$ cat src/rtl/disp_pkg.sv
// disp_pkg: shared constants for the six-digit display scanner.
package disp_pkg;
   localparam int NUM_DIGITS = 6;
   localparam logic [6:0] SEG_BLANK = 7'h7F;
   // Indexed by BCD value; codes 10..15 are blank so the decoder needs no range check.
   localparam logic [15:0][6:0] SEG_TABLE = {
      {6{SEG_BLANK}},
      7'h10, 7'h00, 7'h78, 7'h02, 7'h12,
      7'h19, 7'h30, 7'h24, 7'h79, 7'h40
   };
   typedef enum logic [1:0] {ADJ_NONE, ADJ_HOUR, ADJ_MIN, ADJ_SEC} adj_t;
endpackage

$ cat src/rtl/seg7_dec.sv
// seg7_dec: BCD to active-low seven-segment {g,f,e,d,c,b,a}; blank for values >= 10.
module seg7_dec
   import disp_pkg::*;
(
   input  logic [3:0] bcd,
   output logic [6:0] seg
);
   assign seg = SEG_TABLE[bcd];
endmodule

$ cat src/rtl/disp_scan6.sv
// disp_scan6: six-digit multiplexed 7-seg scanner with frame shadowing, guard time and LZB.
// Field blinking of the adjusted field is built only when DISP_BLINK_EN is defined.
module disp_scan6
   import disp_pkg::*;
#(
   parameter int DIV          = 50000,
   parameter int GUARD        = 16,
   parameter int BLINK_FRAMES = 83,
   parameter int HOUR_LZB     = 1
) (
   input  logic       CP,
   input  logic       CR,
   input  logic [3:0] hh,
   input  logic [3:0] hl,
   input  logic [3:0] mh,
   input  logic [3:0] ml,
   input  logic [3:0] sh,
   input  logic [3:0] sl,
   input  logic [1:0] adj_sel,
   output logic [6:0] seg_n,
   output logic       dp_n,
   output logic [5:0] dig_n
);
   localparam int DW = $clog2(DIV);

   logic [DW-1:0] div_cnt;
   logic [2:0] idx;
   logic [NUM_DIGITS-1:0][3:0] shd;
   logic tick, frame, blink, lzb, guard;
   logic [6:0] dec;

   assign tick  = div_cnt == DW'(DIV - 1);
   assign frame = tick && idx == 3'(NUM_DIGITS - 1);
   assign guard = div_cnt < DW'(GUARD);
   assign lzb   = HOUR_LZB != 0 && idx == 3'd0 && shd[0] == 4'd0;

   always_ff @(posedge CP)
      if (CR) begin
         div_cnt <= '0;
         idx     <= '0;
         shd     <= '0;
      end else begin
         div_cnt <= tick ? '0 : div_cnt + 1'b1;
         if (tick) idx <= frame ? 3'd0 : idx + 3'd1;
         // Inputs are captured only at the frame boundary so a frame never tears.
         if (frame) shd <= {sl, sh, ml, mh, hl, hh};
      end

`ifdef DISP_BLINK_EN
   localparam int FW = BLINK_FRAMES > 1 ? $clog2(BLINK_FRAMES) : 1;
   logic [FW-1:0] frame_cnt;
   logic phase;

   always_ff @(posedge CP)
      if (CR) begin
         frame_cnt <= '0;
         phase     <= 1'b0;
      end else if (frame) begin
         frame_cnt <= frame_cnt == FW'(BLINK_FRAMES - 1) ? '0 : frame_cnt + 1'b1;
         if (frame_cnt == FW'(BLINK_FRAMES - 1)) phase <= ~phase;
      end

   // Fields pair up slots: hour 0-1, minute 2-3, second 4-5.
   assign blink = phase && adj_t'(adj_sel) != ADJ_NONE && idx[2:1] == adj_sel - 2'd1;
`else
   logic unused_blink;
   assign unused_blink = ^{adj_sel, BLINK_FRAMES[0]};
   assign blink = 1'b0;
`endif

   seg7_dec u_dec (
      .bcd(shd[idx]),
      .seg(dec)
   );

   always_ff @(posedge CP)
      if (CR) begin
         seg_n <= SEG_BLANK;
         dp_n  <= 1'b1;
         dig_n <= '1;
      end else begin
         seg_n <= (blink || lzb) ? SEG_BLANK : dec;
         dp_n  <= blink || !(idx == 3'd1 || idx == 3'd3);
         dig_n <= guard ? 6'h3F : ~(6'd1 << idx);
      end
endmodule

$ cat config.mk
export PLATFORM = asap7
export DESIGN_NAME = disp_scan6
export DESIGN_NICKNAME = d
export VERILOG_FILES = /design/src/rtl/disp_pkg.sv /design/src/rtl/seg7_dec.sv /design/src/rtl/disp_scan6.sv
export SDC_FILE = /design/constraint.sdc
export NUM_CORES = 1
export LEC_CHECK = 0
export BUFFER_PORTS_ARGS = -buffer_cell BUFx2_ASAP7_75t_R
export CORE_MARGIN = 0.5
export CORE_UTILIZATION = 30
export CORNER = TC
export DETAILED_ROUTE_END_ITERATION = 10
export MAX_ROUTING_LAYER = M5
export PLACE_DENSITY = 0.47
export SLEW_MARGIN = 30
export SYNTH_ARGS = -nofsm -noshare
export SYNTH_HDL_FRONTEND = slang
export SYNTH_HIERARCHICAL = 1
export SYNTH_MINIMUM_KEEP_SIZE = 0
export SYNTH_SLANG_ARGS = --single-unit
$ cat constraint.sdc
# times in ps, capacitances in fF
create_clock -name CP -period 400 [get_ports CP]
set_input_delay 80 -clock CP [delete_from_list [all_inputs] [get_ports CP]]
set_output_delay 80 -clock CP [all_outputs]
set_load 0.5 [all_outputs]
* Word-level counts from Yosys, hierarchy flattened *
Memory sizes are Yosys's and may differ from the RTL's. A register that Yosys moved wholly into a read port is not among the register bits.
Cells that the tools add are included.

word-level totals
  word-level logic and storage cells = 33
  flip-flop bits (word level) = 50
  output and inout port bits = 14
  ROM bits = 112
  memories kept = 1

memories
  memory            words  width  read ports  clocked after Yosys merged registers in  write ports  RTL line       text
  (name not given)  16     7      1           1                                        0            seg7_dec.sv:8  assign seg = SEG_TABLE[bcd];

cells by class
  bitwise gates (word level) = 1
  order comparisons = 2
  $add $sub $neg = 2
  eq/ne operators = 4
  reductions and logical operators = 9
  shift-type cells = 1
  muxes and demuxes = 3

operator list
  kind                                                         count
  adder 16 x 1 -> 16 bit, second input constant                1
  equality test 16 bit, second input constant                  1
  less-than comparator 16 x 5 -> 1 bit, second input constant  1
  binary-select mux 4 bit (select 3 bit)                       1
  inverter 6 bit                                               1
  OR reduction 2 bit                                           3
  << shifter 1 x 3 -> 6 bit, first input constant              1
  logical NOT 4 bit                                            1
  less-than comparator 3 x 4 -> 1 bit, second input constant   1
  2-to-1 mux 4 bit                                             1
  adder 3 x 1 -> 3 bit, second input constant                  1
  equality test 3 x 1 -> 1 bit, second input constant          1
  equality test 3 x 2 -> 1 bit, second input constant          1
  equality test 3 bit, second input constant                   1
  logical NOT 3 bit                                            1
  2-to-1 mux 3 bit                                             1
  logical AND 1 bit                                            2
  logical NOT 1 bit                                            1
  logical OR 1 bit                                             1

* Logic depth before layout (Yosys ltp) *
Gate-level depths: netlist (run 1).

  depth after elaboration = 3
  gate-level depth with buffers = 11

* By module *
Netlist (run 1), hierarchy kept.

modules (own cells, without submodules)
  module      instances  seq. area each (um2)  cells each  area each (um2)
  disp_scan6  1          16.621                282         36.742
  seg7_dec    1          0.000                 25          2.654

* Worst setup path after synthesis (run 1) *
OpenSTA, ideal clock, no wires.

  kind = register to register
  start point = register idx[1]
  end point = register seg_n[3]
  stages on the path, launching flop included = 12
  setup time = 16.8 ps
  period minus slack after synthesis = 337.7 ps
  setup slack = 62.3 ps
  arrival = 320.9 ps
  path through = DFFHQNx1 > BUFx2 > BUFx2 > NAND2x1 > OA211x2 > AO21x1 > AO222x2 > BUFx4f > NOR2x1 > AND3x1 > AO221x1 > OR2x2

on the way
  cells in the longest elaborated chain, start to end = 3
  elaborated cells on any way between the ends = 5
  classes of those cells = mux: 2; reduce/logical: 3

ends and longest elaborated chain
  what                                                                                            RTL line          text
  from (decl)                                                                                     disp_scan6.sv:27  logic [2:0] idx;
  from (signal assigned)                                                                          disp_scan6.sv:44  if (tick) idx <= frame ? 3'd0 : idx + 3'd1;
  parallel branches: the longest is 3 deep, another holds binary-select mux 4 bit (select 3 bit)  n/a
  to (decl)                                                                                       disp_scan6.sv:20  output logic [6:0] seg_n,

Several ways; the timed one is not identified. The select of a mux whose other input is x is not followed.
A chain may end at the register's enable or synchronous reset.

* Final worst setup path (run 1) *
  start point = register idx[1]
  end point = register seg_n[5]

Same word-level chain as after synthesis.

==> results of run 1 <==
## registers in the layout (all words and copies together), names as in the netlist
| name | cells |
|---|---|
| dig_n | 6 |
| idx | 3 |
| div_cnt | 16 |
| shd | 24 |
| dp_n | 1 |
| seg_n | 7 |
## through the flow
step | util, % | power (mW) | hold slack [ps] | setup WS, ps | cells
floorplan | - | 0.1803 | 66.80 | 62.29 | 307
detailed placement | 33.56 | 0.1852 | 69.72 | 49.56 | 415
CTS | 34.64 | 0.2949 | 35.84 | 45.02 | 430
finish | 34.64 | 0.2919 | 38.32 | 42.94 | 430
global route | 34.64 | 0.3006 | 35.59 | 32.28 | 430
global placement | 33.56 | 0.1852 | 69.24 | 51.44 | 415
## worst max-delay path, cell delays in order, from the launching register on
cell and delay (ps):
DFFHQNx1 70, BUFx6f 35, NAND2x1 12, OA211x2 36
AO21x1 25, AO222x2 61, OR2x2 34, AO21x1 25
AO22x2 26, OR2x2 22
## synth_stat cells
master,number
DFFHQNx1,57
AND4x1,1
OR4x2,1
OR3x2,1
AOI21x1,3
NOR2x1,10
AND2x2,6
INVx1,43
AO221x1,2
AO22x2,1
OA211x2,31
OR2x2,11
BUFx2,13
OR2x4,1
BUFx6f,4
OR5x1,2
XOR2x2,3
NOR3x1,1
OA22x2,1
AND3x1,19
OR4x1,30
AND5x1,2
OAI21x1,6
OR3x1,14
INVx2,1
BUFx4f,1
AO21x1,16
NAND2x1,15
BUFx3,3
OA21x2,4
AO222x2,4
## how the worst min path moves through the flow
stage                start           to  slack (ps)
6_report                CR       idx[2]          38
3_3_place_gp   div_cnt[10]  div_cnt[10]          69
4_1_cts                 CR       idx[2]          36
2_1_floorplan   div_cnt[3]   div_cnt[3]          67
3_5_place_dp   div_cnt[10]  div_cnt[10]          70
5_1_grt                 CR       idx[2]          36
## layout make-up
cell class | instances | area share (%)
tap | 84 | 5.472
clock buffer | 15 | 3.127
sequential | 57 | 37.13
timing repair buffer | 45 | 7.655
multi-input combinational | 185 | 42.28
inverter | 44 | 4.332
## layer usage
| layer | share of wire, % | vias to the layer above | GRT usage (%) |
|---|---|---|---|
| M7 | 0 | - | - |
| M6 | 0 | 0 | - |
| M5 | 3.6 | 0 | 2.455 |
| M4 | 5.0 | 25 | 2.281 |
| M3 | 45 | 95 | 11.11 |
| M2 | 47 | 1439 | 14.69 |
| M1 | - | 1156 | - |
## power by group through the flow
stage	Combinational, mW	Sequential [mW]	Clock, mW
2_1_floorplan	0.00376	0.177	0
3_3_place_gp	0.00854	0.177	0
3_5_place_dp	0.00856	0.177	0
4_1_cts	0.00859	0.170	0.116
5_1_grt	0.00893	0.170	0.122
6_report	0.00845	0.170	0.113
## cell families after synthesis
group | Yosys count | synth area share, %
AO/OA/AOI/OAI | 68 | 19.69
flip-flops | 57 | 42.19
XOR/XNOR | 3 | 1.221
buffers and inverters | 65 | 9.771
AND/OR/NAND/NOR | 114 | 27.13
==> impl_metrics.ini, run 1 <==
[outcome]
status = finished clean

[floorplan]
die_h_um = 12.46
core_area_um2 = 129.2
dieArea_um2 = 155.2
ios = 42
initial_core_util_pct = 30.49
rows = 42
die_w_um = 12.46

[logic_synthesis]
ys_warn_count = 33
synth_top_area_share_pct = 42.19
yosysTopAreaCell = DFFHQNx1
netlist-cell-type-count = 31
syn_nets = 335
netlist_instances = 307
avgSynthCellArea_um2 = 0.1283
synth_area_leaders = DFFHQNx1, OA211x2, OR4x1
yosysSeqAreaShare_pct = 42.19
ys_seq_elements = 57
synth_area_um2 = 39.40

[cells_and_area]
stdcell_area_um2 = 44.76
drive_above_1_share_pct = 36.13
layout_commonest_cell = DFFHQNx1
layout_common_cells = DFFHQNx1, BUFx2, INVx1
fill_cells = 633
multiInputGateArea_um2 = 18.92
regArea_um2 = 16.62
antennaDiodeCount = 0
area_growth_pct = 13.62
nets = 370

[power_and_ir_drop]
p_seq_share_pct = 58.3
p_sw_mw = 0.06094
p_leak_nw = 43.31
ir_drop_mv = 1.673
p_sw_share_pct = 20.88
p_int_mw = 0.2309
p_per_area_nw_per_um2 = 6520
pwr-share-comb_pct = 2.9
clkPwrFrac_pct = 38.8

[clock_network]
cts_root_buf = BUFx4
htreeDepth = 3
clk_latency_ps = 60
cts_resized = 0
cts.reportedPaths.clkPinSlew_ps = 19
cts_made_buffers = 9
ctsHoldBuffers = 0
clock_sinks = 57
tritoncts = built
cts_setup_buffers = 0
clk_path_buf_depth = 2

[detailed_routing]
via_count = 2715
drtAntennaViolNets = 0
wl_m2_um = 336
dr.pass1.iters = 4
wl_m3_um = 320
wl_per_cell_um = 1.672
dr_wl_m4_um = 36
viasPerCell = 6.314
wirelength_um = 719
drt-initial-drc-count = 75
drc = 0

[critical_path]
r2r_cells = 9
endpoint_kind = flip-flop
timing.rr.start = idx[1]
r2r_slack_ps = 43
cp-start-kind = flip-flop
worstPathMaxFanout = 21
worstReg2RegEnd = seg_n[5]
endpoint = seg_n[5]
crit_start = idx[1]
critPathRequiredTime_ps = 456
critPathArrivalTime_ps = 413
path_class = flip-flop to flip-flop

[timing]
period_share_pct = 89.27
tns_ps = 0
setup_viol = 0
rsz0062_at_grt = false
finalMaxSlewViolations = 0
hold_viol_final = 0
fin_skew_ps = 3.834
worst_slew_pin_slew_ps = 174.8
fin_crit_ps = 357.1
slew_headroom_pct = 45.36
fmax_ghz = 2.801

[placement]
portBuffers = 39
gp_congestion = 0.5268
dpl.hpwl_um = 494.3
place_area_um2 = 43.36

[worst_hold_path]
min_path_type = input pin to flip-flop
hold_depth = 2

[global_routing]
grt_remaining_overflow = 0
grt_pass1_wl_um = 1192
grt_max_degree = 30
grt_pass1_vias = 2604
grtUsageTotal_pct = 8.051

[flow_run]
cap_violations = 0
Power figures use the tool's default switching activity.
==> run 2: changes to the inputs <==
--- a/config.mk
+++ b/config.mk
@@ -11,10 +11,8 @@
 export CORNER = TC
 export DETAILED_ROUTE_END_ITERATION = 10
 export MAX_ROUTING_LAYER = M5
-export PLACE_DENSITY = 0.47
+export PLACE_DENSITY = 0.55
 export SLEW_MARGIN = 30
 export SYNTH_ARGS = -nofsm -noshare
 export SYNTH_HDL_FRONTEND = slang
-export SYNTH_HIERARCHICAL = 1
-export SYNTH_MINIMUM_KEEP_SIZE = 0
 export SYNTH_SLANG_ARGS = --single-unit
==> run 2 against run 1 <==
Compared with the run above:
- fmax is 0.73% higher
- critical path type unchanged
- worst hold slack gained 2.6 ps
- largest power group unchanged
- highest routed layer unchanged
- area after synthesis shrank 5.5%
- worst setup slack improved by 2.6 ps
- largest cell class unchanged
- total power grew 7.9%
==> impl_metrics.ini, run 2 <==
[logic_synthesis]
synth_most_common_cell = DFFHQNx1
synth_area_leaders = DFFHQNx1, NAND2x1, OA211x2
synthAdderAreaFrac_pct = 0
synth_top_area_share_pct = 44.65
synth_comb_area_leader = simple AND/OR/NAND/NOR gates
ys_seq_elements = 57
netlist_instances = 284
avgSynthCellArea_um2 = 0.1311
ys_warn_count = 1
synthArstFlopShare_pct = 0
synth_ff_type = DFFHQNx1
netlist_top_cells_count = DFFHQNx1, NAND2x1, OA211x2
synth-xor-area-share_pct = 1.723
synth_area_um2 = 37.22
yosys.area_share.simple_pct = 30.24
yosysSeqAreaShare_pct = 44.65
netlist-cell-type-count = 23
synth_compound_area_share_pct = 17.59
yosysTopAreaCell = DFFHQNx1
syn_nets = 312

[flow_run]
cap_violations = 0

[clock_network]
clk_latency_ps = 60
clock_sinks = 57
cts_made_buffers = 9
htreeDepth = 3
tritoncts = built
cts_resized = 0
cts_setup_buffers = 0
clk_path_buf_depth = 2
ctsHoldBuffers = 0
cts.reportedPaths.clkPinSlew_ps = 19
cts_root_buf = BUFx4

[timing]
period_share_pct = 88.62
rsz0062_at_grt = false
hold_viol_final = 0
tns_ps = 0
fin_skew_ps = 3.444
slew_headroom_pct = 67.83
setup_viol = 0
fin_crit_ps = 354.5
fmax_ghz = 2.821
worst_slew_pin_slew_ps = 102.9
hold_slack_ps = 40.92
finalMaxSlewViolations = 0

[detailed_routing]
highest_layer = M5
via_count = 2535
wl_m2_um = 285
wl_per_cell_um = 1.522
wl_m3_um = 287
dr.pass1.iters = 4
wirelength_um = 627
dr_wl_m4_um = 33
drc = 0
drt-initial-drc-count = 45
drtAntennaViolNets = 0
viasPerCell = 6.153

[cells_and_area]
top_register = shd
area_growth_pct = 17.43
layout_common_cells = DFFHQNx1, NAND2x1, BUFx2
largest_reg_flops = 24
drive_above_1_share_pct = 37.58
antennaDiodeCount = 0
top_regs = shd (24), div_cnt (16), seg_n (7)
layout_commonest_cell = DFFHQNx1
nets = 354
fill_cells = 642

[floorplan]
dieArea_um2 = 147.3
initial_core_util_pct = 30.37
ios = 42
die_h_um = 12.14
core_area_um2 = 122.5
die_w_um = 12.14
rows = 41

[global_routing]
grtUsageTotal_pct = 6.984
grt_max_degree = 32
grt_pass1_wl_um = 1012
grt_pass1_vias = 2337
grt_remaining_overflow = 0

[critical_path]
worstPathMaxFanout = 6
cpMaxStageDelayCell = DFFHQNx1
r2r_cells = 6
path_cells = OR5x1, OR4x1, OR5x1, OR4x1, XOR2x2, AND2x4
cp-start-kind = flip-flop
cp_slowest_stage_delay_ps = 71
path_class = flip-flop to flip-flop
critPathRequiredTime_ps = 449
critPathArrivalTime_ps = 403
endpoint_kind = flip-flop

[worst_hold_path]
min_path_type = input pin to flip-flop
hold_depth = 2

[placement]
portBuffers = 39
gp_congestion = 0.5424
dpl.hpwl_um = 453

[power_and_ir_drop]
p_leak_nw = 43.32
p_per_area_nw_per_um2 = 7202
ir_drop_mv = 2.464

[outcome]
status = finished clean
## run 2: routing by layer
layer | global-route usage, % | up-vias
M5 | 2.470 | 0
M2 | 12.60 | 1340
M3 | 9.727 | 104
M6 | - | 0
M7 | - | -
M4 | 1.750 | 30
M1 | - | 1061
## run 2: power by group
group          switching (mW)  total [mW]  internal (mW)
Clock                  0.0591       0.136         0.0773
Combinational         0.00351     0.00833        0.00479
Sequential            0.00110       0.170          0.169
## run 2: cell families (layout without fill, tap and decap cells)
family          Yosys count  in the layout
compound gates           58             58
xor+xnor                  4              4
buf+inv                  40             86
flops                    57             57
simple gates            125            125
## run 2: cell type report
class                   count  area, um2  share of cell area, %
clock inverters             1    0.07290                 0.1668
inverters                  26      1.137                  2.602
well taps                  82      2.391                  5.470
clock buffers              14      1.677                  3.836
multi-input cells         187      18.44                  42.19
flip-flops and latches     57      16.62                  38.03
repair buffers             45      3.368                  7.705
## run 2: through the flow
stage	util (%)	instance area [um2]	std cells	worst slack, ps	power, mW
3_5_place_dp	34.24	41.96	397	44.38	0.1851
6_report	35.67	43.71	412	45.52	0.3148
5_1_grt	35.67	43.71	412	35.22	0.3235
4_1_cts	35.67	43.71	412	44.13	0.3177
2_1_floorplan	-	37.22	284	43.91	0.1806
3_3_place_gp	34.24	41.96	397	46.74	0.1850
## run 2: final timing paths
path / from / endpoint / slack [ps]
worst min-delay path: CR / idx[1] / 41
worst min register to register: div_cnt[11] / div_cnt[11] / 69
worst max register to register: div_cnt[0] / div_cnt[15] / 46
worst max-delay path: div_cnt[0] / div_cnt[15] / 46
## run 2: critical path, delay by kind of cell (launching register included)
kind                      cells  cell delay, ps
xor gates and xnor gates      1              37
DFF                           1              71
and+or+nand+nor               5             234
==> run 3: changes to the inputs <==
==> constraint.sdc (replaced) <==
# times in ps, capacitances in fF
create_clock -name CP -period 400 [get_ports CP]
set_input_delay 40 -clock CP [delete_from_list [all_inputs] [get_ports CP]]
set_output_delay 40 -clock CP [all_outputs]
set_load 0.5 [all_outputs]
==> run 3 against run 2 <==
Compared with the run above:
- first-iteration DRC count increased by 31%
- sequential share of layout area is 0.18 points lower
- core utilization is 0.17 points higher
- non-clock buffer count rose by 1
- worst setup slack got worse by 1.7 ps
- via count down 1.1%
- die area is the same
- flip-flop and latch count did not move
- fmax shrank 0.49%
==> impl_metrics.ini, run 3 (synthesis results as in run 2) <==
[outcome]
status = finished clean

[detailed_routing]
drt-initial-drc-count = 59
dr_wl_m4_um = 37
drtAntennaViolNets = 0
via_count = 2508
drc = 0
wirelength_um = 637
wl_per_cell_um = 1.542
viasPerCell = 6.073
dr.pass1.iters = 3
wl_m3_um = 286
wl_m2_um = 292

[clock_network]
htreeDepth = 3
cts_made_buffers = 9
cts_resized = 0
tritoncts = built
cts_root_buf = BUFx4
clk_latency_ps = 61
cts.reportedPaths.clkPinSlew_ps = 21
ctsHoldBuffers = 1
clock_sinks = 57
clk_path_buf_depth = 2
cts_setup_buffers = 0

[floorplan]
rows = 41
core_area_um2 = 122.5
die_h_um = 12.14
ios = 42
die_w_um = 12.14
initial_core_util_pct = 30.37
dieArea_um2 = 147.3

[cells_and_area]
antennaDiodeCount = 0
layout_common_cells = DFFHQNx1, NAND2x1, BUFx2
drive_above_1_share_pct = 37.76
top_regs = shd (24), div_cnt (16), seg_n (7)
largest_reg_flops = 24
area_growth_pct = 17.98
nets = 355
layout_commonest_cell = DFFHQNx1
top_register = shd

[placement]
gp_congestion = 0.5508
dpl.hpwl_um = 453.2
portBuffers = 39

[power_and_ir_drop]
p_leak_nw = 43.58
p_seq_share_pct = 52.5
p_int_mw = 0.2589
pwr-share-comb_pct = 2.6
p_sw_mw = 0.06484
ir_drop_mv = 2.454
p_sw_share_pct = 20.03
p_per_area_nw_per_um2 = 7372
clkPwrFrac_pct = 44.9
total_power_mw = 0.3237

[global_routing]
grt_remaining_overflow = 0
grtUsagem3_pct = 9.603
grtUsageTotal_pct = 7.154
grtUsagem2_pct = 13.28
grt.busiest_layer = M2
grt_pass1_wl_um = 1033
grt_max_degree = 31
grt_util_m4_pct = 2.261
grt_pass1_vias = 2309

[timing]
setup_viol = 0
worst_slew_pin_slew_ps = 101.0
rsz0062_at_grt = false
fin_skew_ps = 3.923
fin_crit_ps = 356.2
hold_viol_final = 0
finalMaxSlewViolations = 0
slew_headroom_pct = 68.42
tns_ps = 0
period_share_pct = 89.06
fmax_ghz = 2.807

[critical_path]
path_cells = OR5x1, OR4x1, OR5x1, OR4x1, XOR2x2, AND2x4
worstReg2RegEnd = div_cnt[15]
worstPathMaxFanout = 6
critPathRequiredTime_ps = 449
crit_start = div_cnt[0]
r2r_slack_ps = 44
critPathArrivalTime_ps = 405
cp_slowest_stage_delay_ps = 71
cp-start-kind = flip-flop
path_class = flip-flop to flip-flop
endpoint_kind = flip-flop
cpMaxStageDelayCell = DFFHQNx1
endpoint = div_cnt[15]
timing.rr.start = div_cnt[0]
r2r_cells = 6

[flow_run]
cap_violations = 0

[worst_hold_path]
min_path_type = input pin to flip-flop
## run 3: per-stage QoR
step	utilization [%]	hold WS [ps]	worst slack [ps]	std cells	instance area, um2
after floorplan	-	59.40	43.91	284	37.22
after CTS	35.84	6.596	43.87	413	43.92
after detailed placement	34.24	65.17	45.33	397	41.96
after global placement	34.24	65.34	47.02	397	41.96
after global routing	35.84	4.291	33.83	413	43.92
final	35.84	8.789	43.77	413	43.92
## run 3: routing by layer
metal  up-vias  part of all wire (%)
M1        1063                     -
M2        1329                    46
M3          92                    45
M4          24                   5.8
M5           0                   3.1
M6           0                     0
M7           -                     0
## run 3: worst max-delay path, delay by kind of cell, from the launching register on
kind / cells / cell delay [ps]
AND/OR/NAND/NOR: 5 / 235
XOR/XNOR: 1 / 37
flip-flops: 1 / 71
## run 3: worst min path at each step
stage	start	end	slack, ps	cells after the start
after floorplan	mh[3]	shd[11]	59	1
final	sh[3]	shd[19]	9	2
after global routing	sh[3]	shd[19]	4	2
after global placement	CR	idx[1]	65	2
after CTS	sh[3]	shd[19]	7	2
after detailed placement	CR	idx[1]	65	2
## run 3: cell type report
class	count	area, um2
Inverter	26	1.137
Tap cell	82	2.391
Timing Repair Buffer	46	3.441
Sequential cell	57	16.62
Multi-Input combinational cell	187	18.44
Clock buffer	15	1.881
Fill cell	606	78.63
## run 3: power groups by stage
stage / clock network (mW) / logic, mW / registers [mW]
2_1_floorplan: 0 / 0.00413 / 0.177
3_3_place_gp: 0 / 0.00844 / 0.177
3_5_place_dp: 0 / 0.00843 / 0.177
4_1_cts: 0.149 / 0.00861 / 0.170
5_1_grt: 0.155 / 0.00896 / 0.170
6_report: 0.145 / 0.00847 / 0.170
